File: src/rtl/elevator_pkg.sv
// Shared definitions for the elevator front end and controller.
package elevator_pkg;

  // Floor count is fixed at 8 in this release: req bit 0 = G, bit 7 = F7.
  localparam int unsigned NUM_FLOORS       = 8;
  localparam int unsigned DEBOUNCE_CYC_DEF = 16;

  // Floor codes, shared with the controller's pfloor encoding.
  typedef enum logic [2:0] {
    FLR_G  = 3'd0,
    FLR_F1 = 3'd1,
    FLR_F2 = 3'd2,
    FLR_F3 = 3'd3,
    FLR_F4 = 3'd4,
    FLR_F5 = 3'd5,
    FLR_F6 = 3'd6,
    FLR_F7 = 3'd7
  } floor_e;

  // One-hot request mask for a floor code.
  function automatic logic [NUM_FLOORS-1:0] floor_onehot(input floor_e f);
    logic [NUM_FLOORS-1:0] m;
    m = '0;
    m[f] = 1'b1;
    return m;
  endfunction

endpackage

File: src/rtl/button_debounce.sv
// One raw button: 2-flop synchroniser followed by a stable-count debouncer.
// The debounced level only moves after DEBOUNCE_CYC consecutive cycles of
// disagreement between the synchronised input and the current level.
module button_debounce
  #(
    parameter int unsigned DEBOUNCE_CYC = 16
  )
  (
    input  logic clk,
    input  logic rst,
    input  logic btn_i,
    output logic deb_o
  );

  localparam int unsigned CW = $clog2(DEBOUNCE_CYC);
  localparam logic [CW-1:0] CNT_MAX = CW'(DEBOUNCE_CYC - 1);

  logic [1:0]    sync_q;
  logic [CW-1:0] cnt_q, cnt_d;
  logic          deb_q, deb_d;

  // Synchroniser and debounce state registers.
  always_ff @(posedge clk or posedge rst) begin
    if (rst) begin
      sync_q <= '0;
      cnt_q  <= '0;
      deb_q  <= 1'b0;
    end else begin
      sync_q <= {sync_q[0], btn_i};
      cnt_q  <= cnt_d;
      deb_q  <= deb_d;
    end
  end

  // Count disagreement cycles; accept the new level on the last one.
  always_comb begin
    cnt_d = cnt_q;
    deb_d = deb_q;
    if (sync_q[1] == deb_q) begin
      cnt_d = '0;
    end else if (cnt_q == CNT_MAX) begin
      deb_d = sync_q[1];
      cnt_d = '0;
    end else begin
      cnt_d = cnt_q + 1'b1;
    end
  end

  assign deb_o = deb_q;

endmodule

File: src/rtl/call_request_latch.sv
// Elevator front end: debounces floor and door buttons and latches each
// debounced floor press as a pending request until the car serves that floor.
module call_request_latch
  import elevator_pkg::*;
  #(
    parameter int unsigned DEBOUNCE_CYC = DEBOUNCE_CYC_DEF
  )
  (
    input  logic                  clk,
    input  logic                  rst,
    input  logic [NUM_FLOORS-1:0] btn_floor,
    input  logic                  btn_open,
    input  logic                  btn_close,
    input  logic                  door_open,
    input  logic [2:0]            cur_floor,
    output logic [NUM_FLOORS-1:0] req,
    output logic                  req_any,
    output logic                  open_req,
    output logic                  close_req
  );

  logic [NUM_FLOORS-1:0] deb_floor;
  logic [NUM_FLOORS-1:0] deb_d1_q;
  logic [NUM_FLOORS-1:0] req_q, req_d;
  logic [NUM_FLOORS-1:0] rise;
  logic [NUM_FLOORS-1:0] clr;
  logic                  deb_open, deb_close;

  for (genvar i = 0; i < NUM_FLOORS; i++) begin : g_floor
    button_debounce #(.DEBOUNCE_CYC(DEBOUNCE_CYC)) u_db (
      .clk   (clk),
      .rst   (rst),
      .btn_i (btn_floor[i]),
      .deb_o (deb_floor[i])
    );
  end

  button_debounce #(.DEBOUNCE_CYC(DEBOUNCE_CYC)) u_db_open (
    .clk   (clk),
    .rst   (rst),
    .btn_i (btn_open),
    .deb_o (deb_open)
  );

  button_debounce #(.DEBOUNCE_CYC(DEBOUNCE_CYC)) u_db_close (
    .clk   (clk),
    .rst   (rst),
    .btn_i (btn_close),
    .deb_o (deb_close)
  );

  // Delayed debounced levels for edge detection, and the request register.
  always_ff @(posedge clk or posedge rst) begin
    if (rst) begin
      deb_d1_q <= '0;
      req_q    <= '0;
    end else begin
      deb_d1_q <= deb_floor;
      req_q    <= req_d;
    end
  end

  // Set on a debounced rising edge; clearing the served floor wins over a set.
  always_comb begin
    rise  = deb_floor & ~deb_d1_q;
    clr   = door_open ? floor_onehot(floor_e'(cur_floor)) : '0;
    req_d = (req_q | rise) & ~clr;
  end

  assign req       = req_q;
  assign req_any   = |req_q;
  assign open_req  = deb_open;
  assign close_req = deb_close;

endmodule
File: config.mk
export PLATFORM = asap7
export DESIGN_NAME = call_request_latch
export DESIGN_NICKNAME = d
export VERILOG_FILES = /design/src/rtl/elevator_pkg.sv /design/src/rtl/button_debounce.sv /design/src/rtl/call_request_latch.sv
export SDC_FILE = /design/constraint.sdc
export NUM_CORES = 1
export LEC_CHECK = 0
export BUFFER_PORTS_ARGS = -buffer_cell BUFx4_ASAP7_75t_R
export CAP_MARGIN = 0
export CORE_MARGIN = 1
export CORE_UTILIZATION = 48
export CORNER = WC
export DETAILED_ROUTE_END_ITERATION = 6
export GPL_ROUTABILITY_DRIVEN = 0
export PLACE_DENSITY = 0.69
export SLEW_MARGIN = 20
export SYNTH_ARGS = -nofsm -noshare
export SYNTH_HDL_FRONTEND = slang
export SYNTH_SLANG_ARGS = --single-unit
File: constraint.sdc
# times in ps, capacitances in fF
create_clock -name clk -period 1220 [get_ports clk]
set_clock_uncertainty 10 [all_clocks]
set_input_delay 183 -clock clk [delete_from_list [all_inputs] [get_ports clk]]
set_output_delay 183 -clock clk [all_outputs]
set_load 0.5 [all_outputs]
==> results.sh, run 1 <==
export IMPL_status="completed"
export IMPL_grt_pass1_wl_um=1200
export IMPL_multi_input_area_um2=15.1
export IMPL_synth_compound_area_share_pct=6.75
export IMPL_fin_util_pct=59.5
export IMPL_cts_tree="done"
export IMPL_switching_power_mw=0.0298
export IMPL_grt_pass1_vias=2646
export IMPL_comb_power_share_pct=13.3
export IMPL_syn_instance_count=273
export IMPL_fin_crit_sh_pct=47.3
export IMPL_cts_root_buffer="BUFx2"
export IMPL_p_leak_nw=533
export IMPL_seq_area_frac_synth_pct=65.7
export IMPL_internal_power_mw=0.0716
export IMPL_maxCapViolCount=0
export IMPL_antenna_cells=0
export IMPL_clockBufferDepth=2
export IMPL_ys_warn_count=1
export IMPL_synthSimpleGateAreaFrac_pct=17.3
export IMPL_syn_area_um2=49.6
export IMPL_htree_levels=3
export IMPL_nFillCells=558
export IMPL_pwr_share_clk_pct=37.9
export IMPL_fin_ws_ps=643
export IMPL_yosys_top_cells_area="DFFASRHQNx1, XOR2x2, NAND2x1"
export IMPL_yosysUniqueCellTypes=16
export IMPL_drive_gt1_share_pct=24.7
export IMPL_hold_buffers=0
export IMPL_p_sw_share_pct=29.3
export IMPL_hp_class="reg -> reg"
export IMPL_grt_max_degree=56
export IMPL_die_x_um=12.2
export IMPL_synth_top_area_share_pct=65.7
export IMPL_viasPerCell=5.72
export IMPL_crit_family="simple AND/OR/NAND/NOR gates"
export IMPL_final_max_slew_viol_count=0
export IMPL_core_area_um2=101
export IMPL_die_area_um2=148
export IMPL_period_needed_ps=577
export IMPL_antenna_left=0
export IMPL_wl_per_cell_um=1.44
export IMPL_drc=0
export IMPL_post_dp_hpwl_um=499
export IMPL_portBuffers=26
export IMPL_max_stage_delay_ps=111
export IMPL_first_pass_iters=3
export IMPL_avgSynthCellArea_um2=0.182
export IMPL_cts_repair_resized=0
export IMPL_initial_core_util_pct=49.2
export IMPL_place_ws_ps=762
export IMPL_final_cell_mix="DFFASRHQNx1, TIEHIx1, INVx1"
export IMPL_synth_xor_area_share_pct=6.46
export IMPL_worst_pin_slew_ps=206
export IMPL_hold_violations=0
export IMPL_setup_viol=0
export IMPL_num_vias=2719
export IMPL_crit_fanout=3
export IMPL_ys_seq_elements=86
export IMPL_row_count=37
export IMPL_rsz0062_at_grt="no"
export IMPL_setup_tns_ps=0
export IMPL_grt_ovfl_total=0
export IMPL_vdd_drop_max_mv=0.577
export IMPL_clkTransAtPathRegs_ps=61
export IMPL_fin_nets=412
export IMPL_fp_dieH_um=12.2
export IMPL_worstPathArrival_ps=384
export IMPL_critPathKind="reg -> out"
export IMPL_max_freq_mhz=1730
export IMPL_clk_latency_ps=99
export IMPL_path_cells="AND4x1 -> AND5x1 -> INVx2 -> BUFx4"
export IMPL_max_slew_margin_rel_pct=35.6
export IMPL_post_cts_setup_buffer_count=0
export IMPL_cp_slowest_cell="DFFASRHQNx1"
export IMPL_synth_largest_area_cell="DFFASRHQNx1"
export IMPL_pwr_density_cell_nw_per_um2=1700
export IMPL_wirelength_um=682
export IMPL_critPathBufInv=2
export IMPL_syn_to_final_growth_pct=20.8
export IMPL_endpoint_kind="output pin"
export IMPL_synth_comb_area_leader="simple AND/OR/NAND/NOR gates"
export IMPL_track_usage_pct=6.23
export IMPL_seq_area_um2=32.6
export IMPL_drtIter0Drc=67
export IMPL_critPathLaunchType="register"
export IMPL_synth_adder_area_share_pct=0
export IMPL_ios=27
export IMPL_sequentialPowerShare_pct=48.8
export IMPL_clock_sinks=86
export IMPL_cts_buffers=9
export IMPL_crit_required_ps=1027
==> sequential cells by signal (all words and copies together) (netlist names) <==
name and flops:
u_db_open.deb_o 1, u_db_open.sync_q 2, u_db_open.cnt_q 4, u_db_close.cnt_q 4, g_floor.u_db.cnt_q 32, g_floor.u_db.sync_q 16, u_db_close.deb_o 1, deb_d1_q 8
req 8, g_floor.u_db.deb_o 8, u_db_close.sync_q 2
==> synth_stat cells, drive strengths merged <==
cell       number
AND3           20
NOR2            2
NAND2          28
OR3            10
TIEHI           1
AND4            1
AOI22           8
AND5            1
AND2           24
XOR2           20
INV            42
OR4            10
OA21           10
DFFASRHQN      86
OAI21          10
==> power groups by stage <==
stage / registers (mW) / logic [mW] / clock network [mW]
2_1_floorplan: 0.0508 / 0.0100 / 0
5_1_grt: 0.0501 / 0.0145 / 0.0416
3_3_place_gp: 0.0511 / 0.0135 / 0
3_5_place_dp: 0.0512 / 0.0136 / 0
4_1_cts: 0.0498 / 0.0136 / 0.0393
6_report: 0.0497 / 0.0136 / 0.0386
==> area by class of cell <==
type | count | share of cell area, %
Sequential cell | 86 | 54.4
Multi-Input combinational cell | 144 | 25.3
Clock buffer | 15 | 2.70
Clock inverter | 1 | 0.122
Tap cell | 74 | 3.60
Tie cell | 86 | 6.27
Timing Repair Buffer | 27 | 4.55
Inverter | 42 | 3.16
==> path summary, 6_finish.rpt <==
kind,from,end,slack (ps),cells after the start
setup / recovery,req[6]$_DFF_PP0_,req_any,643,4
hold / removal,g_floor[2].u_db.sync_q[0]$_DFF_PP0_,g_floor[2].u_db.sync_q[1]$_DFF_PP0_,45,1
setup reg to reg,g_floor[4].u_db.cnt_q[0]$_DFF_PP0_,g_floor[4].u_db.deb_o$_DFFE_PP0P_,917,3
hold reg to reg,g_floor[2].u_db.sync_q[0]$_DFF_PP0_,g_floor[2].u_db.sync_q[1]$_DFF_PP0_,45,1
max in group asynchronous,rst,g_floor[4].u_db.sync_q[1]$_DFF_PP0_,877,3
min in group asynchronous,rst,u_db_close.cnt_q[3]$_DFF_PP0_,120,2
==> stage by stage <==
stage / hold slack, ps / std cells / cell area, um2 / power [mW]
after floorplan: 57.2 / 358 / 53.4 / 0.0608
after global placement: 57.7 / 459 / 58.3 / 0.0645
after detailed placement: 58.0 / 459 / 58.3 / 0.0648
after CTS: 46.6 / 475 / 60.0 / 0.103
after global routing: 44.3 / 475 / 60.0 / 0.106
final: 44.9 / 475 / 60.0 / 0.102
==> layer usage <==
layer	wire length, um	global-route usage, %
M7	0	0
M4	53	2.57
M5	23	2.54
M6	0	0
M3	340	11.8
M2	265	14.1
==> cell families after synthesis <==
logic type | count (synthesis)
and+or+nand+nor | 96
xor gates and xnor gates | 20
AOI/OAI and AO/OA | 28
other | 1
buffers and inverters | 42
DFF | 86
No activity file was read; power rests on OpenSTA's default activity.
==> run 2: changes to the inputs <==
clock period = 570 ps   (was 1220 ps; I/O delays follow)
==> run 2 against run 1 <==
  * Utilization grew 1.3 points
  * Non-clock buffer count grew 20
  * Largest power group unchanged
  * Highest routed layer unchanged
  * Sequential cell count is the same
  * Largest cell class unchanged
==> results.sh, run 2 (same netlist as run 1, synthesis figures left out) <==
export IMPL_p_leak_nw=549
export IMPL_drc=0
export IMPL_viasPerCell=5.67
export IMPL_cts_tree="done"
export IMPL_cts_repair_resized=0
export IMPL_portBuffers=26
export IMPL_cp_slowest_cell="DFFASRHQNx1"
export IMPL_wirelength_um=699
export IMPL_path_cells="AND4x1 -> AND5x1 -> INVx2 -> BUFx4"
export IMPL_drive_gt1_share_pct=28.3
export IMPL_crit_required_ps=475
export IMPL_post_dp_hpwl_um=503
export IMPL_maxCapViolCount=0
export IMPL_hold_buffers=11
export IMPL_pwr_share_clk_pct=35.7
export IMPL_ios=27
export IMPL_clockBufferDepth=2
export IMPL_final_cell_mix="DFFASRHQNx1, TIEHIx1, INVx1"
export IMPL_final_max_slew_viol_count=0
export IMPL_crit_fanout=3
export IMPL_htree_levels=3
export IMPL_critPathKind="reg -> out"
export IMPL_reg_top3="g_floor.u_db.cnt_q (32), g_floor.u_db.sync_q (16)"
export IMPL_core_area_um2=101
export IMPL_worstPathArrival_ps=381
export IMPL_hp_class="in -> reg"
export IMPL_setup_tns_ps=0
export IMPL_switching_power_mw=0.0642
export IMPL_max_freq_mhz=2100
export IMPL_cts_root_buffer="BUFx2"
export IMPL_die_area_um2=148
export IMPL_num_vias=2806
export IMPL_period_needed_ps=476
export IMPL_internal_power_mw=0.148
export IMPL_die_x_um=12.2
export IMPL_cts_buffers=9
export IMPL_syn_to_final_growth_pct=23.5
export IMPL_initial_core_util_pct=49.2
export IMPL_clock_sinks=86
export IMPL_track_usage_pct=6.33
export IMPL_dpl_cell_count=459
export IMPL_largest_reg_flops=32
export IMPL_first_pass_iters=4
export IMPL_regMostFlops="g_floor.u_db.cnt_q"
export IMPL_rsz0062_at_grt="no"
export IMPL_row_count=37
export IMPL_fin_nets=432
export IMPL_fin_crit_sh_pct=83.5
export IMPL_grt_pass1_wl_um=1230
export IMPL_status="completed"
export IMPL_grt_pass1_vias=2742
export IMPL_worst_pin_slew_ps=233
export IMPL_fp_dieH_um=12.2
export IMPL_max_stage_delay_ps=110
export IMPL_post_cts_setup_buffer_count=0
export IMPL_wl_per_cell_um=1.41
export IMPL_critPathLaunchType="register"
export IMPL_grt_ovfl_total=0
export IMPL_total_power_mw=0.213
export IMPL_antenna_left=0
export IMPL_clk_latency_ps=100
export IMPL_stdcell_count=495
export IMPL_vdd_drop_max_mv=1.27
export IMPL_comb_power_share_pct=14.4
export IMPL_clkTransAtPathRegs_ps=58
export IMPL_grt_max_degree=66
export IMPL_endpoint_kind="output pin"
export IMPL_p_sw_share_pct=30.1
export IMPL_hold_violations=0
export IMPL_setup_viol=0
export IMPL_max_slew_margin_rel_pct=27.3
export IMPL_pwr_density_cell_nw_per_um2=3480
export IMPL_antenna_cells=0
export IMPL_sequentialPowerShare_pct=49.9
export IMPL_drtIter0Drc=58
[run 2: cell count changes in the layout (fill, tap and decap cells not counted), sizes merged]
cell	change
BUF	+19
INV	+1
[run 2: layout make-up]
| class | instances | area [um2] |
|---|---|---|
| fillers | 506 | 39.6 |
| flip-flops and latches | 86 | 32.6 |
| multi-input cells | 144 | 15.1 |
| repair buffers | 47 | 4.23 |
| tie cells | 86 | 3.76 |
| well taps | 74 | 2.16 |
| inverters | 42 | 1.90 |
| clock buffers | 14 | 1.39 |
| clock inverters | 2 | 0.146 |
[run 2: stage by stage]
step	worst slack (ps)	util [%]	hold WS [ps]	instance area [um2]
floorplan	75.3	-	56.6	53.4
global placement	212	57.8	57.3	58.3
detailed placement	212	57.8	58.3	58.3
CTS	89.6	60.1	0.294	60.7
global route	71.8	60.8	12.1	61.3
finish	93.9	60.8	20.5	61.3
[run 2: critical path: cells and delay by family, from the launching register on]
family	cells	cell delay, ps
buf+inv	2	51
flops	1	110
simple gates	2	121
[run 2: power groups by stage]
stage	Clock (mW)	Combinational, mW	Sequential (mW)
floorplan	0	0.0212	0.109
global placement	0	0.0286	0.109
detailed placement	0	0.0288	0.109
CTS	0.0776	0.0299	0.106
global route	0.0819	0.0328	0.107
finish	0.0761	0.0307	0.106
[run 2: path summary, 6_finish.rpt]
kind	slack [ps]	startpoint	cells after the start	to
max in group asynchronous	343	rst	3	req[7]$_DFF_PP0_
hold / removal	21	cur_floor[2]	3	req[0]$_DFF_PP0_
setup / recovery	94	req[4]$_DFF_PP0_	4	req_any
setup reg to reg	265	g_floor[3].u_db.cnt_q[0]$_DFF_PP0_	3	g_floor[3].u_db.deb_o$_DFFE_PP0P_
hold reg to reg	48	g_floor[7].u_db.sync_q[0]$_DFF_PP0_	1	g_floor[7].u_db.sync_q[1]$_DFF_PP0_
min in group asynchronous	22	rst	2	u_db_close.sync_q[1]$_DFF_PP0_
[run 2: per-layer routing]
layer	track usage, %	routed length (um)	share of wire (%)
M7	0	0	0
M6	0	0	0
M5	2.82	23	3.3
M4	1.66	48	6.9
M3	12.6	354	51
M2	14.3	272	39
==> run 3: changes to the inputs <==
ABC_AREA = 1   (was default)
PLACE_DENSITY = 0.71   (was 0.69)
clock period = 410 ps   (was 570 ps; I/O delays follow)
==> run 3 against run 2 <==
  * Sequential share of layout area shrank 6.3 points
  * Final cell count grew 16%
  * Utilization is 1.5 points lower
  * Synthesized area up 15%
  * First-iteration DRC count increased by 6.9%
  * Clock power rose by 54%
  * Critical path depth fell by 1
  * Setup slack got worse by 53 ps
  * Critical path type unchanged
==> results.sh, run 3 <==
export IMPL_status="completed"
export IMPL_total_power_mw=0.303
export IMPL_max_slew_margin_rel_pct=59.4
export IMPL_reg_top3="g_floor.u_db.cnt_q (32), g_floor.u_db.sync_q (16)"
export IMPL_critPathLaunchType="register"
export IMPL_drc=0
export IMPL_yosysMostFrequentCell="DFFASRHQNx1"
export IMPL_num_vias=3168
export IMPL_sequentialPowerShare_pct=47.9
export IMPL_syn_to_final_growth_pct=21.3
export IMPL_fin_crit_sh_pct=90.1
export IMPL_vdd_drop_max_mv=1.93
export IMPL_syn_instance_count=343
export IMPL_seq_area_frac_synth_pct=56.9
export IMPL_grt_max_degree=36
export IMPL_setup_tns_ps=0
export IMPL_syn_area_um2=57.3
export IMPL_initial_core_util_pct=48.9
export IMPL_worstPathArrival_ps=298
export IMPL_ys_warn_count=1
export IMPL_viasPerCell=5.54
export IMPL_portBuffers=26
export IMPL_synth_compound_area_share_pct=7.02
export IMPL_max_stage_delay_ps=96
export IMPL_period_needed_ps=369
export IMPL_drive_gt1_share_pct=30.5
export IMPL_ys_seq_elements=86
export IMPL_largest_reg_flops=32
export IMPL_switching_power_mw=0.0982
export IMPL_stdcell_count=572
export IMPL_fin_util_pct=59.3
export IMPL_grt_pass1_vias=3111
export IMPL_yosys_top_cells_area="DFFASRHQNx1, NAND2x1, NAND2x2"
export IMPL_place_ws_ps=133
export IMPL_avgSynthCellArea_um2=0.167
export IMPL_max_freq_mhz=2710
export IMPL_internal_power_mw=0.204
export IMPL_ys_top_cells_by_count="DFFASRHQNx1, INVx1, NAND2x1"
export IMPL_pwr_share_clk_pct=38.6
export IMPL_grt_ovfl_total=0
export IMPL_rsz0062_at_grt="no"
export IMPL_antenna_cells=0
export IMPL_p_leak_nw=623
export IMPL_maxCapViolCount=0
export IMPL_critPathKind="reg -> out"
export IMPL_synth_top_area_share_pct=56.9
export IMPL_setup_viol=0
export IMPL_yosys_most_used_dff="DFFASRHQNx1"
export IMPL_dr_wl_m4_um=48
export IMPL_row_count=40
export IMPL_cts_tree="done"
export IMPL_track_usage_pct=6.53
export IMPL_synthSimpleGateAreaFrac_pct=26.2
export IMPL_crit_family="flip-flops"
export IMPL_synth_comb_area_leader="simple AND/OR/NAND/NOR gates"
export IMPL_cts_root_buffer="BUFx4"
export IMPL_regMostFlops="g_floor.u_db.cnt_q"
export IMPL_die_area_um2=167
export IMPL_wirelength_um=785
export IMPL_fin_ws_ps=40.7
export IMPL_dpl_cell_count=536
export IMPL_hold_violations=0
export IMPL_drt_m2_wl_um=295
export IMPL_nFillCells=592
export IMPL_comb_power_share_pct=13.5
export IMPL_clockBufferDepth=2
export IMPL_synth_adder_area_share_pct=0
export IMPL_ios=27
export IMPL_yosysUniqueCellTypes=20
export IMPL_first_pass_iters=3
export IMPL_post_dp_hpwl_um=593
export IMPL_critPathBufInv=1
export IMPL_wl_per_cell_um=1.37
export IMPL_final_cell_mix="DFFASRHQNx1, TIEHIx1, INVx1"
export IMPL_die_x_um=12.9
export IMPL_synth_largest_area_cell="DFFASRHQNx1"
export IMPL_core_area_um2=117
export IMPL_worst_pin_slew_ps=130
export IMPL_pwr_density_cell_nw_per_um2=4360
export IMPL_crit_required_ps=339
export IMPL_htree_levels=3
export IMPL_post_cts_setup_buffer_count=0
export IMPL_clock_sinks=86
export IMPL_clkTransAtPathRegs_ps=39
export IMPL_endpoint_kind="output pin"
export IMPL_final_max_slew_viol_count=0
export IMPL_ys_async_sr_fraction_pct=100
export IMPL_antenna_left=0
export IMPL_cp_slowest_cell="DFFASRHQNx1"
export IMPL_synth_xor_area_share_pct=3.00
export IMPL_clk_latency_ps=93
export IMPL_path_cells="AND4x1 -> NAND2x1 -> BUFx4"
export IMPL_fp_dieH_um=12.9
export IMPL_fin_nets=504
export IMPL_p_sw_share_pct=32.4
export IMPL_drtIter0Drc=62
export IMPL_crit_fanout=2
export IMPL_wl_m3_um=420
export IMPL_hp_class="in -> reg"
export IMPL_cts_buffers=9
export IMPL_grt_pass1_wl_um=1410
## run 3: final cells by class
type / instances / area [um2] / share of cell area, %
inverters: 81 / 3.94 / 5.66
clock inverters: 4 / 0.350 / 0.503
well taps: 80 / 2.33 / 3.36
clock buffers: 11 / 1.33 / 1.91
repair buffers: 49 / 4.42 / 6.36
multi-input cells: 175 / 20.8 / 29.9
flip-flops and latches: 86 / 32.6 / 46.9
tie cells: 86 / 3.76 / 5.41
## run 3: logic make-up (layout without fill, tap and decap cells)
logic type      Yosys count  count (layout)
simple gates            129             129
flops                    86              86
buf+inv                  81             145
compound gates           36              36
xor+xnor                 10              10
other cells               1              86
## run 3: timing repair
action / CTS / global route
endpoints found under the hold margin: 43 / 0
hold buffers: 21 / 0
gates resized for setup: 0 / 0
endpoints found under the setup margin: 0 / 0
## run 3: worst min-delay path: stages
cell and delay (ps):
BUFx4 37, NOR2x1 25, AOI21x1 16
## run 3: path summary, 6_finish.rpt
path	from	to	slack, ps	depth (start not counted)
min reg2reg	g_floor[0].u_db.sync_q[0]$_DFF_PP0_	g_floor[0].u_db.sync_q[1]$_DFF_PP0_	57	1
min in group asynchronous	rst	u_db_close.sync_q[0]$_DFF_PP0_	16	3
max in group asynchronous	rst	req[5]$_DFF_PP0_	251	4
max reg2reg	g_floor[4].u_db.cnt_q[0]$_DFF_PP0_	g_floor[4].u_db.cnt_q[2]$_DFF_PP0_	128	4
max	req[4]$_DFF_PP0_	req_any	41	3
min	cur_floor[1]	req[0]$_DFF_PP0_	10	3
## run 3: power by group through the flow
stage	sequential, mW	clock [mW]	combinational (mW)
final	0.145	0.117	0.0408
after floorplan	0.148	0	0.0288
after detailed placement	0.149	0	0.0382
after global routing	0.146	0.124	0.0437
after CTS	0.145	0.119	0.0409
after global placement	0.149	0	0.0377
## run 3: metrics by stage
step                      hold WS [ps]  instance area, um2
after detailed placement          58.5                66.3
after CTS                         6.89                69.5
after global routing              5.02                69.5
final                             10.4                69.5
after global placement            57.5                66.3
after floorplan                   32.6                61.0
## run 3: metal layers
metal  share of wire, %  global-route usage [%]  vias up
M7                    0                       0        -
M4                  6.1                    1.83       24
M5                  2.4                    2.29        0
M2                   38                    14.5     1805
M6                    0                       0        0
M3                   54                    13.5      118
M1                    -                       -     1221
